Note: the PDK is modified. The flow below ran on IHP SG13G2 with a modified .lib file, in which the cells' delays, pin capacitances and power were randomly rescaled. The results are therefore not those of the original IHP SG13G2. The other PDK files (.lef, .gds, wire RC) are unchanged.

==> config.mk <==
export PLATFORM = ihp-sg13g2
export DESIGN_NAME = uart_tx_frame
export DESIGN_NICKNAME = d
export VERILOG_FILES = /design/src/rtl/uart_pkg.sv /design/src/rtl/uart_baud_gen.sv /design/src/rtl/uart_tx_frame.sv
export SDC_FILE = /design/constraint.sdc
export NUM_CORES = 1
export LEC_CHECK = 0
export BUFFER_PORTS_ARGS = -buffer_cell sg13g2_buf_2
export CAP_MARGIN = 10
export CORE_AREA = 18 18 81 84
export DETAILED_ROUTE_END_ITERATION = 8
export DIE_AREA = 0 0 99 102
export GPL_TIMING_DRIVEN = 0
export LIB_FILES = /design/modified/sg13g2_stdcell_typ_1p20V_25C.lib
export PLACE_DENSITY = 0.72
export SLEW_MARGIN = 25
export SYNTH_ARGS = -nofsm -noshare
export SYNTH_HDL_FRONTEND = slang
export SYNTH_SLANG_ARGS = --single-unit
==> constraint.sdc <==
create_clock -name iClk -period 1 [get_ports iClk]
set_clock_uncertainty 0.1 [all_clocks]
set_input_delay 0.25 -clock iClk [delete_from_list [all_inputs] [get_ports iClk]]
set_output_delay 0.25 -clock iClk [all_outputs]
set_load 0.01 [all_outputs]
==> src/rtl/uart_pkg.sv <==
// uart_pkg
// Definitions shared by the UART transmitter and the planned receiver.
//   uart_state_e : frame sequencer states
//   PAR_EVEN     : parity-sense value selecting even parity
//   PAR_ODD      : parity-sense value selecting odd parity
package uart_pkg;

    typedef enum logic [2:0] {
        IDLE   = 3'd0,
        START  = 3'd1,
        DATA   = 3'd2,
        PARITY = 3'd3,
        STOP   = 3'd4
    } uart_state_e;

    localparam int PAR_EVEN = 0;
    localparam int PAR_ODD  = 1;

endpackage

==> src/rtl/uart_baud_gen.sv <==
// uart_baud_gen
// Bit-period divider. Counts 0..CLK_DIV-1 while enabled and flags the last
// clock of each bit period. Shared with the planned receiver.
// Parameters:
//   CLK_DIV  : clocks per bit (>= 2)
// Ports:
//   iClk     : clock
//   iRst_n   : asynchronous active-low reset
//   clear    : restart the count at 0 (frame start)
//   enable   : count while high, hold while low
//   bit_tick : high on the last clock of a bit period
module uart_baud_gen #(
    parameter int CLK_DIV = 4
) (
    input  logic iClk,
    input  logic iRst_n,
    input  logic clear,
    input  logic enable,
    output logic bit_tick
);

    localparam int DW = $clog2(CLK_DIV);

    logic [DW-1:0] cnt_q;
    logic [DW-1:0] cnt_d;

    assign bit_tick = enable && (cnt_q == DW'(CLK_DIV - 1));

    always_comb begin
        cnt_d = cnt_q;
        if (clear) begin
            cnt_d = '0;
        end else if (enable) begin
            cnt_d = bit_tick ? '0 : cnt_q + 1'b1;
        end
    end

    always_ff @(posedge iClk or negedge iRst_n) begin
        if (!iRst_n) begin
            cnt_q <= '0;
        end else begin
            cnt_q <= cnt_d;
        end
    end

endmodule

==> src/rtl/uart_tx_frame.sv <==
// uart_tx_frame
// Parametrised UART transmitter: start bit, DATA_BITS data bits LSB first,
// optional parity bit, STOP_BITS stop bits; each bit lasts CLK_DIV clocks.
// Build option: define UART_TX_PARITY_EN to include the parity bit
// (sense chosen by PARITY_ODD); without it frames carry no parity.
// Parameters:
//   DATA_BITS  : word width (5..9)
//   CLK_DIV    : clocks per bit (>= 2)
//   STOP_BITS  : stop bits per frame (1 or 2)
//   PARITY_ODD : 0 = even parity, 1 = odd parity
// Ports:
//   iClk   : clock
//   iRst_n : asynchronous active-low reset
//   idata  : word to send, sampled on the accept edge only
//   iEN    : send request
//   oReady : high while idle
//   odata  : registered serial line, idles high
//   oDone  : one-cycle pulse when the last stop bit ends
module uart_tx_frame
    import uart_pkg::*;
#(
    parameter int DATA_BITS  = 8,
    parameter int CLK_DIV    = 4,
    parameter int STOP_BITS  = 1,
    parameter int PARITY_ODD = 0
) (
    input  logic                 iClk,
    input  logic                 iRst_n,
    input  logic [DATA_BITS-1:0] idata,
    input  logic                 iEN,
    output logic                 oReady,
    output logic                 odata,
    output logic                 oDone
);

    localparam int BCW = $clog2(DATA_BITS + 1);

    // Out-of-range parameter sets leave this marker scope in the hierarchy.
    if (DATA_BITS < 5 || DATA_BITS > 9 || CLK_DIV < 2 ||
        STOP_BITS < 1 || STOP_BITS > 2 ||
        (PARITY_ODD != PAR_EVEN && PARITY_ODD != PAR_ODD)) begin : g_illegal_params
    end

    uart_state_e          state_q;
    logic [DATA_BITS-1:0] shift_q;
    logic [BCW-1:0]       bit_cnt_q;
    logic                 stop_cnt_q;
    logic                 line_q;
    logic                 ready_q;
    logic                 done_q;
    logic                 accept;
    logic                 baud_en;
    logic                 bit_tick;

`ifdef UART_TX_PARITY_EN
    logic par_q;
    logic par_d;
    assign par_d = (^idata) ^ (PARITY_ODD == PAR_ODD);
`endif

    assign accept  = iEN && ready_q;
    assign baud_en = (state_q != IDLE);

    assign oReady = ready_q;
    assign odata  = line_q;
    assign oDone  = done_q;

    uart_baud_gen #(
        .CLK_DIV (CLK_DIV)
    ) u_baud (
        .iClk     (iClk),
        .iRst_n   (iRst_n),
        .clear    (accept),
        .enable   (baud_en),
        .bit_tick (bit_tick)
    );

    // line_q is loaded with the level of the bit about to begin, so the
    // start bit appears at the accept edge and every transition is registered.
    always_ff @(posedge iClk or negedge iRst_n) begin
        if (!iRst_n) begin
            state_q    <= IDLE;
            shift_q    <= '0;
            bit_cnt_q  <= '0;
            stop_cnt_q <= 1'b0;
            line_q     <= 1'b1;
            ready_q    <= 1'b1;
            done_q     <= 1'b0;
`ifdef UART_TX_PARITY_EN
            par_q      <= 1'b0;
`endif
        end else begin
            done_q <= 1'b0;
            case (state_q)
                IDLE: begin
                    if (accept) begin
                        shift_q    <= idata;
                        bit_cnt_q  <= '0;
                        stop_cnt_q <= 1'b0;
                        line_q     <= 1'b0;
                        ready_q    <= 1'b0;
                        state_q    <= START;
`ifdef UART_TX_PARITY_EN
                        par_q      <= par_d;
`endif
                    end
                end
                START: begin
                    if (bit_tick) begin
                        line_q  <= shift_q[0];
                        state_q <= DATA;
                    end
                end
                DATA: begin
                    if (bit_tick) begin
                        shift_q   <= shift_q >> 1;
                        bit_cnt_q <= bit_cnt_q + 1'b1;
                        if (bit_cnt_q == BCW'(DATA_BITS - 1)) begin
`ifdef UART_TX_PARITY_EN
                            line_q  <= par_q;
                            state_q <= PARITY;
`else
                            line_q  <= 1'b1;
                            state_q <= STOP;
`endif
                        end else begin
                            line_q <= shift_q[1];
                        end
                    end
                end
`ifdef UART_TX_PARITY_EN
                PARITY: begin
                    if (bit_tick) begin
                        line_q  <= 1'b1;
                        state_q <= STOP;
                    end
                end
`endif
                STOP: begin
                    if (bit_tick) begin
                        if (stop_cnt_q == 1'(STOP_BITS - 1)) begin
                            line_q  <= 1'b1;
                            ready_q <= 1'b1;
                            done_q  <= 1'b1;
                            state_q <= IDLE;
                        end else begin
                            stop_cnt_q <= 1'b1;
                        end
                    end
                end
                default: begin
                    line_q  <= 1'b1;
                    ready_q <= 1'b1;
                    state_q <= IDLE;
                end
            endcase
        end
    end

endmodule

==> ihp-sg13g2_excerpts/config.mk <==
# Some lines of ihp-sg13g2/config.mk
# The design's config.mk overrides what is set with ?=.
export DONT_USE_CELLS += \
sg13g2_lgcp_1 \
sg13g2_sighold \
sg13g2_slgcp_1 \
sg13g2_dfrbp_2
export MIN_ROUTING_LAYER    ?= Metal2
export MAX_ROUTING_LAYER    ?= Metal5
==> ihp-sg13g2_excerpts/tech.lef <==
# Some lines of ihp-sg13g2/lef/sg13g2_tech.lef
LAYER Metal1
  TYPE ROUTING ;
  DIRECTION HORIZONTAL ;
  PITCH 0.42 ;
  WIDTH 0.16 ;
END Metal1
LAYER Metal2
  TYPE ROUTING ;
  DIRECTION VERTICAL ;
  PITCH 0.48 ;
  WIDTH 0.20 ;
END Metal2
LAYER Metal3
  TYPE ROUTING ;
  DIRECTION HORIZONTAL ;
  PITCH 0.42 ;
  WIDTH 0.20 ;
END Metal3
LAYER Metal4
  TYPE ROUTING ;
  DIRECTION VERTICAL ;
  PITCH 0.48 ;
  WIDTH 0.20 ;
END Metal4
LAYER Metal5
  TYPE ROUTING ;
  DIRECTION HORIZONTAL ;
  PITCH 0.42 ;
  WIDTH 0.20 ;
END Metal5
# Some lines of ihp-sg13g2/lef/sg13g2_stdcell.lef
SITE CoreSite
  CLASS CORE ;
  SIZE 0.48 BY 3.78 ;
END CoreSite
==> ihp-sg13g2_excerpts/setRC.tcl <==
# Some lines of ihp-sg13g2/setRC.tcl
# kohm/um and pF/um, for estimates until the routed wires are extracted.
set_layer_rc -layer Metal2 -resistance 2.53519E-03 -capacitance 1.69121E-04
set_layer_rc -layer Metal3 -resistance 1.54329E-03 -capacitance 1.82832E-04
set_layer_rc -layer Metal4 -resistance 6.31424E-04 -capacitance 1.66454E-04
set_layer_rc -layer Metal5 -resistance 6.84051E-04 -capacitance 8.57431E-05
set_wire_rc -signal -resistance 2.07259E-03 -capacitance 1.73072E-04
set_wire_rc -clock -resistance 2.48603E-03 -capacitance 1.44812E-04
==> ihp-sg13g2_excerpts/modified/cells.lib <==
/* modified .lib (not the original values) */
/* An excerpt, not the whole library; the values are the modified ones that the flow read. It holds,
   for a selection of cell families, the type with the most total area after synthesis of the first
   run. Some cells of the worst setup path after synthesis of the first run are included. Delay
   tables are given for some arcs of that path, cut to the rows and columns near its slews and
   loads. Of an arc's conditions, only those that set its delay on the path are kept. Further tables
   are examples, with their first few index points only. Other cells, attributes and tables are
   omitted. */
/* /design/modified/sg13g2_stdcell_typ_1p20V_25C.lib (modified) */
library (sg13g2_stdcell_typ_1p20V_25C) {
  delay_model : table_lookup;
  capacitive_load_unit (1,pf);
  leakage_power_unit : "1pW";
  time_unit : "1ns";
  voltage_unit : "1V";
  nom_voltage : 1.2;
  power_lut_template (POWER_7x7ds1) {
    variable_1 : input_transition_time;
    variable_2 : total_output_net_capacitance;
  }
  lu_table_template (TIMING_DELAY_7x7ds1) {
    variable_1 : input_net_transition;
    variable_2 : total_output_net_capacitance;
  }
  power_lut_template (passive_POWER_7x1ds1) {
    variable_1 : input_transition_time;
  }
  cell (sg13g2_a21oi_1) {
    area : 9.072;
    cell_leakage_power : 56.0937;
    pin (Y) {
      direction : "output";
      function : "!((A1*A2)+B1)";
      timing () {
        related_pin : "A1";
        timing_sense : negative_unate;
        timing_type : combinational;
        cell_rise (TIMING_DELAY_7x7ds1) {
          index_1 ("0.0186, 0.0966");
          index_2 ("0.001, 0.0234");
          values ( \
            "0.0384664, 0.146536", \
            "0.0595712, 0.173153" \
          );
        }
      }
    }
    pin (A1) {
      direction : "input";
      capacitance : 0.00403865;
    }
    pin (A2) {
      direction : "input";
      capacitance : 0.00408632;
    }
    pin (B1) {
      direction : "input";
      capacitance : 0.00385691;
    }
  }
  cell (sg13g2_and3_1) {
    area : 12.7008;
    cell_leakage_power : 101.197;
    pin (X) {
      direction : "output";
      function : "(A*B*C)";
      timing () {
        related_pin : "A";
        timing_sense : positive_unate;
        timing_type : combinational;
        cell_rise (TIMING_DELAY_7x7ds1) {
          index_1 ("0.0186, 0.0966, 0.174");
          index_2 ("0.001, 0.0234, 0.039");
          values ( \
            "0.0907994, 0.167163, 0.211566", \
            "0.122917, 0.199796, 0.24449", \
            "0.146297, 0.224727, 0.269443" \
          );
        }
      }
    }
    pin (A) {
      direction : "input";
      capacitance : 0.00276393;
    }
    pin (B) {
      direction : "input";
      capacitance : 0.00274071;
    }
    pin (C) {
      direction : "input";
      capacitance : 0.0027495;
    }
  }
  cell (sg13g2_buf_4) {
    area : 14.5152;
    pin (X) {
      direction : "output";
      function : "A";
      timing () {
        related_pin : "A";
        timing_sense : positive_unate;
        timing_type : combinational;
        cell_rise (TIMING_DELAY_7x7ds1) {
          index_1 ("0.0186, 0.0966");
          index_2 ("0.001, 0.0936, 0.156");
          values ( \
            "0.0573988, 0.118642, 0.1543", \
            "0.0911752, 0.153377, 0.188849" \
          );
        }
      }
    }
    pin (A) {
      direction : "input";
      capacitance : 0.00399832;
    }
  }
  cell (sg13g2_buf_8) {
    area : 23.5872;
    cell_leakage_power : 554.152;
    pin (X) {
      direction : "output";
      function : "A";
    }
    pin (A) {
      direction : "input";
      capacitance : 0.00925104;
    }
  }
  cell (sg13g2_dfrbpq_1) {
    area : 48.9888;
    cell_leakage_power : 423.728;
    pin (Q) {
      direction : "output";
      function : "IQ";
      timing () {
        related_pin : "CLK";
        timing_sense : non_unate;
        timing_type : rising_edge;
        cell_rise (TIMING_DELAY_7x7ds1) {
          index_1 ("0.0186, 0.0966");
          index_2 ("0.001, 0.0234, 0.039");
          values ( \
            "0.151623, 0.214909, 0.256926", \
            "0.188067, 0.251911, 0.29404" \
          );
        }
      }
    }
    pin (CLK) {
      direction : "input";
      capacitance : 0.00279738;
      internal_power () {
        rise_power (passive_POWER_7x1ds1) {
          index_1 ("0.0186, 0.0966, 0.174");
          values ( \
            "0.00673855, 0.0065029, 0.00651901" \
          );
        }
      }
    }
    pin (D) {
      direction : "input";
      capacitance : 0.00143382;
    }
    pin (RESET_B) {
      direction : "input";
      capacitance : 0.00513753;
    }
    ff (IQ,IQN) {
      clear : "RESET_B'";
      clocked_on : "CLK";
      next_state : "D";
    }
  }
  cell (sg13g2_inv_1) {
    area : 5.4432;
    cell_leakage_power : 34.0217;
    pin (Y) {
      direction : "output";
      function : "!(A)";
    }
    pin (A) {
      direction : "input";
      capacitance : 0.00329757;
    }
  }
  cell (sg13g2_inv_4) {
    area : 10.8864;
    pin (Y) {
      direction : "output";
      function : "!(A)";
      timing () {
        related_pin : "A";
        timing_sense : negative_unate;
        timing_type : combinational;
        cell_fall (TIMING_DELAY_7x7ds1) {
          index_1 ("0.0186, 0.0966, 0.174, 0.3294");
          index_2 ("0.001, 0.0936");
          values ( \
            "0.0159393, 0.070672", \
            "0.0313407, 0.115323", \
            "0.0391352, 0.148594", \
            "0.0488577, 0.198406" \
          );
        }
      }
    }
    pin (A) {
      direction : "input";
      capacitance : 0.0129043;
    }
  }
  cell (sg13g2_mux2_1) {
    area : 18.144;
    cell_leakage_power : 229.095;
    pin (X) {
      direction : "output";
      function : "(!S*A0)+(S*A1)";
      timing () {
        related_pin : "S";
        timing_sense : negative_unate;
        timing_type : combinational;
        when : "(A0 * !A1)";
        cell_rise (TIMING_DELAY_7x7ds1) {
          index_1 ("0.0186, 0.0966");
          index_2 ("0.001, 0.0234, 0.039");
          values ( \
            "0.116718, 0.186652, 0.230772", \
            "0.150352, 0.220391, 0.264525" \
          );
        }
      }
      internal_power () {
        related_pin : "S";
        rise_power (POWER_7x7ds1) {
          index_1 ("0.0186, 0.0966");
          index_2 ("0.001, 0.0234, 0.039");
          values ( \
            "0.00735218, 0.00766047, 0.00768274", \
            "0.0072782, 0.00757085, 0.00761816" \
          );
        }
      }
    }
    pin (A0) {
      direction : "input";
      capacitance : 0.00286397;
    }
    pin (A1) {
      direction : "input";
      capacitance : 0.00297115;
    }
    pin (S) {
      direction : "input";
      capacitance : 0.00520182;
    }
  }
  cell (sg13g2_nand2b_1) {
    area : 9.072;
    cell_leakage_power : 84.8879;
    pin (Y) {
      direction : "output";
      function : "!(!A_N*B)";
      timing () {
        related_pin : "A_N";
        timing_sense : positive_unate;
        timing_type : combinational;
        cell_rise (TIMING_DELAY_7x7ds1) {
          index_1 ("0.0186, 0.0966, 0.174");
          index_2 ("0.001, 0.0234");
          values ( \
            "0.035942, 0.0811185", \
            "0.0589544, 0.104525", \
            "0.0734677, 0.119455" \
          );
        }
      }
    }
    pin (A_N) {
      direction : "input";
      capacitance : 0.00275788;
    }
    pin (B) {
      direction : "input";
      capacitance : 0.00372121;
    }
  }
  cell (sg13g2_nor3_1) {
    area : 9.072;
    cell_leakage_power : 93.1824;
    pin (Y) {
      direction : "output";
      function : "!(A+B+C)";
      timing () {
        related_pin : "A";
        timing_sense : negative_unate;
        timing_type : combinational;
        cell_rise (TIMING_DELAY_7x7ds1) {
          index_1 ("0.0186, 0.0966, 0.174");
          index_2 ("0.001, 0.0234, 0.039");
          values ( \
            "0.0621809, 0.223238, 0.333835", \
            "0.0828954, 0.245417, 0.356361", \
            "0.0954755, 0.262993, 0.374111" \
          );
        }
      }
      internal_power () {
        related_pin : "C";
        rise_power (POWER_7x7ds1) {
          index_1 ("0.0186, 0.0966, 0.174");
          index_2 ("0.001, 0.0234");
          values ( \
            "0.00203641, 0.00226041", \
            "0.00194386, 0.00211334", \
            "0.0020246, 0.00207511" \
          );
        }
      }
    }
    pin (A) {
      direction : "input";
      capacitance : 0.00358307;
    }
    pin (B) {
      direction : "input";
      capacitance : 0.00359649;
    }
    pin (C) {
      direction : "input";
      capacitance : 0.00344952;
    }
  }
  cell (sg13g2_o21ai_1) {
    area : 9.072;
    cell_leakage_power : 119.042;
    pin (Y) {
      direction : "output";
      function : "!((A1+A2)*B1)";
      timing () {
        related_pin : "A1";
        timing_sense : negative_unate;
        timing_type : combinational;
        cell_rise (TIMING_DELAY_7x7ds1) {
          index_1 ("0.0186, 0.0966, 0.174");
          index_2 ("0.001, 0.0234");
          values ( \
            "0.0394365, 0.13194", \
            "0.0562555, 0.151059", \
            "0.0671916, 0.167421" \
          );
        }
      }
    }
    pin (A1) {
      direction : "input";
      capacitance : 0.00421444;
    }
    pin (A2) {
      direction : "input";
      capacitance : 0.00417575;
    }
    pin (B1) {
      direction : "input";
      capacitance : 0.00401204;
    }
  }
  cell (sg13g2_or4_1) {
    area : 14.5152;
    cell_leakage_power : 62.0545;
    pin (X) {
      direction : "output";
      function : "(A+B+C+D)";
      timing () {
        related_pin : "A";
        timing_sense : positive_unate;
        timing_type : combinational;
        cell_rise (TIMING_DELAY_7x7ds1) {
          index_1 ("0.0186, 0.0966");
          index_2 ("0.001, 0.0234, 0.039");
          values ( \
            "0.05404, 0.109753, 0.145101", \
            "0.088504, 0.144094, 0.179454" \
          );
        }
      }
    }
    pin (A) {
      direction : "input";
      capacitance : 0.00367475;
    }
    pin (B) {
      direction : "input";
      capacitance : 0.00354595;
    }
    pin (C) {
      direction : "input";
      capacitance : 0.00349943;
    }
    pin (D) {
      direction : "input";
      capacitance : 0.00338285;
    }
  }
  cell (sg13g2_xnor2_1) {
    area : 14.5152;
    cell_leakage_power : 130.494;
    pin (Y) {
      direction : "output";
      function : "!(A^B)";
      timing () {
        related_pin : "A";
        timing_sense : non_unate;
        timing_type : combinational;
        cell_rise (TIMING_DELAY_7x7ds1) {
          index_1 ("0.0186, 0.0966, 0.174");
          index_2 ("0.001, 0.0234, 0.039");
          values ( \
            "0.0375333, 0.128626, 0.190679", \
            "0.0565371, 0.150822, 0.213127", \
            "0.0683426, 0.169993, 0.232836" \
          );
        }
      }
    }
    pin (A) {
      direction : "input";
      capacitance : 0.00826403;
    }
    pin (B) {
      direction : "input";
      capacitance : 0.00747982;
    }
  }
}
Results with the modified .lib:
# Use of the excerpt's cells after synthesis of the first run
[synth_cell_usage] cell_type="dfrbpq_1" n=20 area_um2=979.8
[synth_cell_usage] cell_type="mux2_1" n=17 area_um2=308.4
[synth_cell_usage] cell_type="nor3_1" n=8 area_um2=72.6
[synth_cell_usage] cell_type="a21oi_1" n=7 area_um2=63.5
[synth_cell_usage] cell_type="o21ai_1" n=6 area_um2=54.4
[synth_cell_usage] cell_type="nand2b_1" n=4 area_um2=36.3
[synth_cell_usage] cell_type="inv_1" n=6 area_um2=32.7
[synth_cell_usage] cell_type="or4_1" n=2 area_um2=29.0
[synth_cell_usage] cell_type="buf_8" n=1 area_um2=23.6
[synth_cell_usage] cell_type="buf_4" n=1 area_um2=14.5
[synth_cell_usage] cell_type="xnor2_1" n=1 area_um2=14.5
[synth_cell_usage] cell_type="and3_1" n=1 area_um2=12.7
[synth_cell_usage] cell_type="inv_4" n=1 area_um2=10.9
[synth_cell_usage] cell_type="other types (15)" n=32 area_um2=303.0
[synth_cell_usage] cell_type="all cells" n=107 area_um2=1955.9

# Worst setup path after synthesis of the first run, arc by arc
# OpenSTA, ideal clock, no wires.
[synth_launch] path_kind="register to register" launch_clock_arrival_ns=0.0000
[synth_path_arcs] cell_type="dfrbpq_1" arc="CLK -> Q" edge_in_out="rise -> rise" input_transition_ns=0.0000 output_load_pF=0.0226 cell_delay_ns=0.2038 out_arrival_ns=0.2038
[synth_path_arcs] cell_type="inv_4" arc="A -> Y" edge_in_out="rise -> fall" input_transition_ns=0.0971 output_load_pF=0.0164 cell_delay_ns=0.0453 out_arrival_ns=0.2492
[synth_path_arcs] cell_type="mux2_1" arc="S -> X" edge_in_out="fall -> rise" input_transition_ns=0.0311 output_load_pF=0.0127 cell_delay_ns=0.1587 out_arrival_ns=0.4079
[synth_path_arcs] cell_type="nand2b_1" arc="A_N -> Y" edge_in_out="rise -> rise" input_transition_ns=0.0686 output_load_pF=0.0042 cell_delay_ns=0.0571 out_arrival_ns=0.4650
[synth_path_arcs] cell_type="buf_4" arc="A -> X" edge_in_out="rise -> rise" input_transition_ns=0.0261 output_load_pF=0.0458 cell_delay_ns=0.0903 out_arrival_ns=0.5554
[synth_path_arcs] cell_type="mux2_1" arc="S -> X" edge_in_out="rise -> fall" input_transition_ns=0.0501 output_load_pF=0.0014 cell_delay_ns=0.1549 out_arrival_ns=0.7103
[synth_capture] arrival_time_ns=0.7103 required_ns=0.7818 path_slack_ns=0.0715

Results with the modified .lib:
==> impl_metrics.toml, run 1 <==
[outcome]
status = "completed"

[cts]
htree_levels = 2
clk_latency_ps = 150
clk_pin_slew_ps = 50
cts_buffers = 5
hold_buffers = 0
cts_num_sinks = 20
cts_buffer_depth = 2
tritoncts = "built"
cts-root-buf = "buf_2"

[job]
cap_violations = 0

[sta]
maxSlewViolCount = 0
fin_crit_sh_pct = 97.71
hold_viol = 0
fmax_mhz = 1023
finalWorstPathRequiredPeriod_ps = 977.1
drv_fanout = 0
relSlewSlack_pct = 92.30
worst_pin_slew_ps = 193.1
finalSetupTns_ps = 0
setup_viol = 0
rsz0062_at_grt = "true"

[global_route]
grt_util_all_layers_pct = 4.954
overflow = 0
antenna_found_initial = 0
grt_pass1_vias = 892
grt_pass1_wl_mm = 5.270
grt_start_max_net_pins = 9

[worst_setup_path]
end_kind = "flip-flop"
crit_arrival_ps = 920
path_class = "flip-flop to flip-flop"
worstPathMaxFanout = 8
r2r_slack_ps = 20
required_ps = 940
worst_setup_path_start_kind = "flip-flop"

[route]
ant_nets = 0
route.metal4.wl_um = 210
drt-vias-per-instance = 6.099
wl_metal2_mm = 1.884
wl_mm = 3.387
drt_iter0_markers = 91
wire_per_inst_um = 24.02
wl_metal3_mm = 1.292
vias = 860
drt-pass1-iter-count = 4
drcViolationCount = 0

[floorplanning]
nWellTaps = 0
fp.coreArea_mm2 = 0.004010
die_y_um = 102
start_util_pct = 48.78
rows = 17
die_area_mm2 = 0.01010
die-width_um = 99
ios = 14

[placed_design]
portBuffers = 13
dpl.hpwl_mm = 2.300
gp_congestion = 0.4719

[synthesis]
synthTopCellsByArea = "dfrbpq_1 50%, mux2_1 16%, nor3_1 3.7%"
ys.flop_type = "dfrbpq_1"
synth_nets = 118
synth.most_common_cell = "dfrbpq_1"
ys_ff_latch = 20
netlist_area_mm2 = 0.001956
avgSynthCellArea_um2 = 18.28
syn_inst = 107
synth_cell_types = 28
synth_top_cell_by_area = "dfrbpq_1"
synth_warnings = 1
synth_top_area_share_pct = 50.09
synth_common_cells = "20 x dfrbpq_1, 17 x mux2_1, 8 x nor3_1"
synth_seq_area_share_pct = 50.09

[min_path]
min-delay-path-class = "input port to flip-flop"

[finish]
fill_cells = 228
area_growth_pct = 17.63
multiInputGateArea_um2 = 872.7
register_area_um2 = 990.7
antenna_cells = 0
final_nets = 154
drive_above_1_share_pct = 27.66
final_util_pct = 57.38

[power_and_ir_drop]
power_density_mw_per_mm2 = 863.5
peakVddDrop_mv = 8.098
p_leak_nw = 69.12
==> worst paths after layout <==
check / startpoint / end / cells past startpoint
worst max-delay path: state_q[1]$_DFFE_PN0P_ / shift_q[0]$_DFFE_PN0P_ / 6
worst min-delay path: iEN / oReady$_DFFE_PN1P_ / 3
worst max register to register: state_q[1]$_DFFE_PN0P_ / shift_q[0]$_DFFE_PN0P_ / 6
worst min register to register: bit_cnt_q[2]$_DFFE_PN0P_ / bit_cnt_q[2]$_DFFE_PN0P_ / 2
max in group asynchronous: iRst_n / bit_cnt_q[3]$_DFFE_PN0P_ / 3
min in group asynchronous: iRst_n / state_q[0]$_DFFE_PN0P_ / 2
==> flip-flops by register name (all words and copies together) (netlist names) <==
name,cells
bit_cnt_q,4
state_q,3
odata,1
shift_q,8
u_baud.cnt_q,2
oReady,1
oDone,1
==> layout by cell type, fill, tap and decap left out, drive strengths merged <==
| master | count |
|---|---|
| a21o | 3 |
| a21oi | 7 |
| a22oi | 1 |
| and2 | 1 |
| and3 | 1 |
| buf | 40 |
| dfrbpq | 20 |
| inv | 7 |
| mux2 | 17 |
| nand2 | 4 |
| nand2b | 5 |
| nand3 | 4 |
| nand3b | 1 |
| nor2 | 4 |
| nor2b | 6 |
| nor3 | 8 |
| nor4 | 2 |
| o21ai | 6 |
| or2 | 1 |
| or4 | 2 |
| xnor2 | 1 |
==> metal layers <==
metal / vias to the layer above / global-route usage, % / part of all wire [%]
Metal1: 456 / - / -
Metal3: 31 / 7.469 / 38
Metal2: 373 / 12.36 / 56
Metal4: 0 / 0.5172 / 6.2
Metal5: - / 0 / 0
==> kinds of logic after synthesis <==
family | after synthesis | share of synthesized area, %
flip-flops | 20 | 50.09
AO/OA/AOI/OAI | 17 | 8.533
multiplexers | 17 | 15.77
XOR/XNOR | 1 | 0.7421
AND/OR/NAND/NOR | 39 | 19.11
buffers and inverters | 13 | 5.752
==> critical path: stages (launching register included) <==
cell	delay [ps]
dfrbpq_2	200
inv_4	40
mux2_2	180
nand2b_1	70
buf_4	70
buf_8	70
mux2_1	140
==> power by group <==
part / total, mW / switching [mW] / internal [mW]
Sequential: 1.05 / 0.151 / 0.897
Combinational: 0.676 / 0.317 / 0.360
Clock: 0.263 / 0.166 / 0.0968
Total: 1.99 / 0.633 / 1.35
==> what timing repair did <==
item	4_1_cts	5_1_grt
pin swaps	1	2
setup endpoints to repair	11	15
gates resized for setup	9	10
setup buffers	3	4
==> metrics by stage <==
step | cells | worst slack [ps] | power (mW) | hold WS (ps) | instance area (um^2)
floorplan | 107 | 71.46 | 1.478 | 165.0 | 1956
global placement | 120 | -36.37 | 1.602 | 178.4 | 2074
detailed placement | 129 | -214.3 | 1.647 | 189.8 | 2139
CTS | 137 | 4.330 | 1.945 | 129.2 | 2226
global route | 141 | -31.70 | 2.125 | 118.9 | 2301
finish | 141 | 22.90 | 1.987 | 133.4 | 2301
==> area by class of cell <==
class | instances | share of cell area, %
repair buffers | 29 | 12.15
multi-input cells | 74 | 37.93
plain buffers | 6 | 2.997
inverters | 7 | 1.893
flip-flops and latches | 20 | 43.06
clock buffers | 5 | 1.972
(Power assumes the default switching activity.)
==> run 2, diff against run 1 <==
Clock period 1 ns to 0.9 ns, I/O delays scaled along.
Results with the modified .lib:
==> run 2 against run 1 <==
Compared with the run above: the flow now finishes with violations (setup timing); first-iteration DRC count shrank 53%; clock power grew 31%; cell count grew 5.0%; critical path depth is the same; largest cell class unchanged.
==> impl_metrics.toml, run 2 (same netlist as run 1, synthesis figures left out) <==
[outcome]
status = "complete, but fails checks"
failed_checks = "setup timing"

[cts]
hold_buffers = 0
cts_num_sinks = 20
htree_levels = 2
tritoncts = "built"
clk_latency_ps = 160
cts_buffer_depth = 2
cts-root-buf = "buf_2"
clk_pin_slew_ps = 50
cts_buffers = 5

[route]
drt-pass1-iter-count = 4
drcViolationCount = 0
wl_metal3_mm = 1.431
vias = 895
drt-vias-per-instance = 6.047
wl_metal2_mm = 1.867
wl_mm = 3.511
ant_nets = 0
route.metal4.wl_um = 211
drt_iter0_markers = 43
wire_per_inst_um = 23.72

[sta]
fmax_mhz = 1069
fin_crit_sh_pct = 104.0
drv_fanout = 0
finalWorstPathRequiredPeriod_ps = 935.9
worst_pin_slew_ps = 192.9
hold_viol = 0
finalSetupTns_ps = -167.6
setup_viol = 10
setup_ws_ps = -35.87
rsz0062_at_grt = "true"
maxSlewViolCount = 0
relSlewSlack_pct = 92.31

[worst_setup_path]
crit_top_cell = "o21ai_1"
required_ps = 840
worst_setup_path_start_kind = "flip-flop"
crit_arrival_ps = 880
worstPathMaxFanout = 8
end_kind = "flip-flop"
crit_chain = "buf_2 -> buf_4 -> nor2b_2 -> o21ai_1 -> o21ai_1 -> mux2_1"
r2r_slack_ps = -40
crit_path_max_incr_delay_ps = 210
path_class = "flip-flop to flip-flop"
cp_slowest_cell = "dfrbpq_2"

[finish]
final_cell_mix = "22 x buf_2, 17 x buf_1, 17 x mux2_1"
finalNonFillerCells = 148
reg_top3 = "shift_q: 8 flops, bit_cnt_q: 4 flops, state_q: 3 flops"
final_area_mm2 = 0.002437
drive_above_1_share_pct = 31.76
top_register = "shift_q"
fill_cells = 208
mostFrequentLayoutCell = "buf_2"
area_growth_pct = 24.58
antenna_cells = 0
final_nets = 158
largest_reg_flops = 8

[global_route]
grt_pass1_vias = 930
metal2_usage_pct = 12.32
grt_util_all_layers_pct = 5.079
overflow = 0
busiest_layer = "Metal2"
antenna_found_initial = 0
grt_pass1_wl_mm = 5.443
grtUsagemetal4_pct = 0.3761
metal3_usage_pct = 8.064
grt_start_max_net_pins = 9

[placed_design]
gp_congestion = 0.4762
post_dp_cell_area_mm2 = 0.002141
dp_cells = 129
portBuffers = 13
dpl.hpwl_mm = 2.332

[min_path]
min-delay-path-class = "input port to flip-flop"

[job]
cap_violations = 0

[floorplanning]
nWellTaps = 0
start_util_pct = 48.78
die_y_um = 102
ios = 14
rows = 17
fp.coreArea_mm2 = 0.004010
die_area_mm2 = 0.01010
die-width_um = 99

[power_and_ir_drop]
total_power_mw = 2.344
p_leak_nw = 68.56
power_density_mw_per_mm2 = 962.1
peakVddDrop_mv = 5.823
==> run 2: cell count changes in the layout (fill, tap and decap cells not counted), moves of 2 or more <==
cell     previous run  this run
nor2b_1             6         4
buf_1              13        17
nor3_2              1         4
buf_4               2         4
nor2b_2             0         2
nor3_1              7         4
==> run 2: area by class of cell <==
cell class,instances,area (um^2),share of cell area (%)
sequential,20,990.7,40.66
multi-input combinational,74,905.4,37.16
timing repair buffer,34,373.8,15.34
clock buffer,8,67.13,2.755
buffer,5,56.25,2.308
inverter,7,43.55,1.787
==> run 2: worst paths after layout <==
| check | to | depth (start not counted) | start |
|---|---|---|---|
| setup / recovery | odata$_DFFE_PN1P_ | 6 | state_q[1]$_DFFE_PN0P_ |
| min in group asynchronous | shift_q[4]$_DFFE_PN0P_ | 2 | iRst_n |
| hold / removal | oReady$_DFFE_PN1P_ | 3 | iEN |
| setup reg to reg | odata$_DFFE_PN1P_ | 6 | state_q[1]$_DFFE_PN0P_ |
| hold reg to reg | bit_cnt_q[2]$_DFFE_PN0P_ | 2 | bit_cnt_q[2]$_DFFE_PN0P_ |
| max in group asynchronous | odata$_DFFE_PN1P_ | 3 | iRst_n |
==> run 2: stage by stage <==
step           hold WS [ps]  setup WS [ps]  util (%)
2_1_floorplan         165.0          1.676         -
3_3_place_gp          175.6         -102.2     51.76
3_5_place_dp          184.3         -266.0     53.39
4_1_cts               98.39         -39.91     58.78
5_1_grt               91.90         -79.32     60.77
6_report              105.8         -35.87     60.77
==> run 2: report_power, final <==
group | internal [mW] | switching [mW]
combinational | 0.455 | 0.404
clock | 0.144 | 0.200
sequential | 0.995 | 0.147
total | 1.59 | 0.751
==> run 2: timing repair <==
action,CTS,global route
setup buffers,9,3
hold endpoints to repair,0,0
pin swaps,1,2
setup endpoints to repair,15,16
gates resized for setup,22,9
==> run 2: metal layers <==
metal	part of all wire, %	vias to the layer above
Metal5	0	-
Metal3	41	42
Metal2	53	385
Metal4	6.0	2
Metal1	-	466
==> run 2: worst max-delay path: cells and delay by family, from the launching register on <==
kind / cells / cell delay (ps)
AND/OR/NAND/NOR: 1 / 100
flip-flops: 1 / 210
buffers and inverters: 2 / 180
AO/OA/AOI/OAI: 2 / 70
multiplexers: 1 / 160
==> run 3, diff against run 2 <==
Settings changed: REMOVE_ABC_BUFFERS set to 1.
Results with the modified .lib:
==> run 3 against run 2 <==
Compared with the run above: the flow still finishes with violations (setup timing); global-route usage down 0.17 points; sequential share of layout area down 0.34 points; non-clock buffer count up 7; clock power down 14%; register-to-register slack about the same; combinational power up 8.5%; utilization up 0.41 points; first-iteration DRC count up 4.7%; die area unchanged; largest cell class unchanged.
==> impl_metrics.toml, run 3 (same netlist as run 1, synthesis figures left out) <==
[floorplanning]
nWellTaps = 0
die-width_um = 99
ios = 14
fp.coreArea_mm2 = 0.004010
die_y_um = 102
rows = 17
start_util_pct = 48.78
die_area_mm2 = 0.01010

[global_route]
grt_start_max_net_pins = 9
antenna_found_initial = 0
overflow = 0
grt_pass1_wl_mm = 5.270
grt_util_all_layers_pct = 4.912
grt_pass1_vias = 892

[sta]
finalSetupTns_ps = -374.5
worst_pin_slew_ps = 182.7
finalWorstPathRequiredPeriod_ps = 946.7
relSlewSlack_pct = 92.71
fin_crit_sh_pct = 105.2
fmax_mhz = 1056
setup_viol = 11
drv_fanout = 0
hold_ws_ps = 99.50
rsz0062_at_grt = "true"
hold_viol = 0
maxSlewViolCount = 0
setup_ws_ps = -46.66

[route]
drt-vias-per-instance = 6.079
drt-pass1-iter-count = 4
drt_iter0_markers = 45
vias = 924
wl_metal3_mm = 1.265
wl_metal2_mm = 2.013
wl_mm = 3.473
ant_nets = 0
route.metal4.wl_um = 194
top_layer_used = "Metal4"
wire_per_inst_um = 22.85
drcViolationCount = 0

[power_and_ir_drop]
total_power_mw = 2.363
combPwrFrac_pct = 39.4
p_sw_uw = 757.2
power_frac_seq_pct = 48.1
peakVddDrop_mv = 5.778
p_clk_share_pct = 12.5
p_sw_share_pct = 32.04
p_leak_nw = 69.46
power_density_mw_per_mm2 = 963.5
intPower_mw = 1.606

[cts]
cts_buffers = 5
clk_pin_slew_ps = 50
htree_levels = 2
cts-root-buf = "buf_2"
clk_latency_ps = 160
tritoncts = "built"
cts_num_sinks = 20
cts_buffer_depth = 2

[finish]
fill_cells = 195
largest_reg_flops = 8
final_util_pct = 61.18
top_register = "shift_q"
mostFrequentLayoutCell = "buf_1"
final_cell_mix = "23 x buf_1, 21 x buf_2, 17 x mux2_1"
reg_top3 = "shift_q: 8 flops, bit_cnt_q: 4 flops, state_q: 3 flops"
final_nets = 165
area_growth_pct = 25.42
antenna_cells = 0
final_area_mm2 = 0.002453
finalNonFillerCells = 152
drive_above_1_share_pct = 27.63

[min_path]
min-delay-path-class = "input port to flip-flop"

[placed_design]
portBuffers = 13
dp_cells = 126
post_dp_cell_area_mm2 = 0.002092
pre_cts_slack_ps = -382.9
gp_congestion = 0.4710
dpl.hpwl_mm = 2.224

[worst_setup_path]
end_kind = "flip-flop"
crit_arrival_ps = 890
path_class = "flip-flop to flip-flop"
worstPathMaxFanout = 8
crit_buf_inv = 3
cp_slowest_cell = "dfrbpq_2"
crit_chain = "buf_8 -> inv_8 -> mux2_1 -> nand2b_2 -> buf_8 -> mux2_1"
crit_family = "multiplexers"
crit_path_max_incr_delay_ps = 190
required_ps = 850
worst_setup_path_start_kind = "flip-flop"

[outcome]
failed_checks = "setup timing"
status = "complete, but fails checks"

[job]
cap_violations = 0
## run 3: cell count changes in the layout (fill, tap and decap cells not counted), moves of 2 or more
cell | previous run | this run
nor3_2 | 4 | 2
buf_8 | 3 | 7
buf_4 | 4 | 0
buf_1 | 17 | 23
nor3_1 | 4 | 6
## run 3: worst paths after layout
path,startpoint,endpoint,slack (ps),cells past startpoint
min in group asynchronous,iRst_n,u_baud.cnt_q[0]$_DFFE_PN0P_,120,1
setup reg to reg,state_q[1]$_DFFE_PN0P_,shift_q[5]$_DFFE_PN0P_,-50,6
max in group asynchronous,iRst_n,shift_q[0]$_DFFE_PN0P_,130,3
hold / removal,iEN,oReady$_DFFE_PN1P_,100,3
hold reg to reg,bit_cnt_q[2]$_DFFE_PN0P_,bit_cnt_q[2]$_DFFE_PN0P_,190,2
setup / recovery,state_q[1]$_DFFE_PN0P_,shift_q[5]$_DFFE_PN0P_,-50,6
## run 3: worst register-to-register path: cells and delay by family, from the launching register on
family                 cells  stage delay, ps
muxes                      2             290
and+or+nand+nor            1              90
DFF                        1             190
buffers and inverters      3             160
## run 3: power by group through the flow
| stage | combinational (mW) | sequential, mW | clock, mW |
|---|---|---|---|
| finish | 0.932 | 1.14 | 0.295 |
| floorplan | 0.453 | 1.14 | 0 |
| global route | 1.01 | 1.16 | 0.343 |
| CTS | 0.844 | 1.14 | 0.308 |
| detailed placement | 0.637 | 1.16 | 0 |
| global placement | 0.543 | 1.18 | 0 |
## run 3: per-layer routing
| layer | vias to the layer above | global-route usage, % |
|---|---|---|
| Metal1 | 480 | - |
| Metal2 | 410 | 13.12 |
| Metal4 | 0 | 0 |
| Metal3 | 34 | 7.135 |
| Metal5 | - | 0 |
## run 3: area by class of cell
cell class | instances | area, um^2 | share of cell area (%)
Sequential cell | 20 | 988.8 | 40.31
Multi-Input combinational cell | 74 | 890.9 | 36.32
Timing Repair Buffer | 46 | 477.2 | 19.45
Inverter | 7 | 50.80 | 2.071
Clock buffer | 5 | 45.36 | 1.849
## run 3: what timing repair did
item,CTS,global route
resized for setup,26,7
setup endpoints to repair,16,15
pin swaps,2,7
setup buffers,12,10
hold buffers,0,0
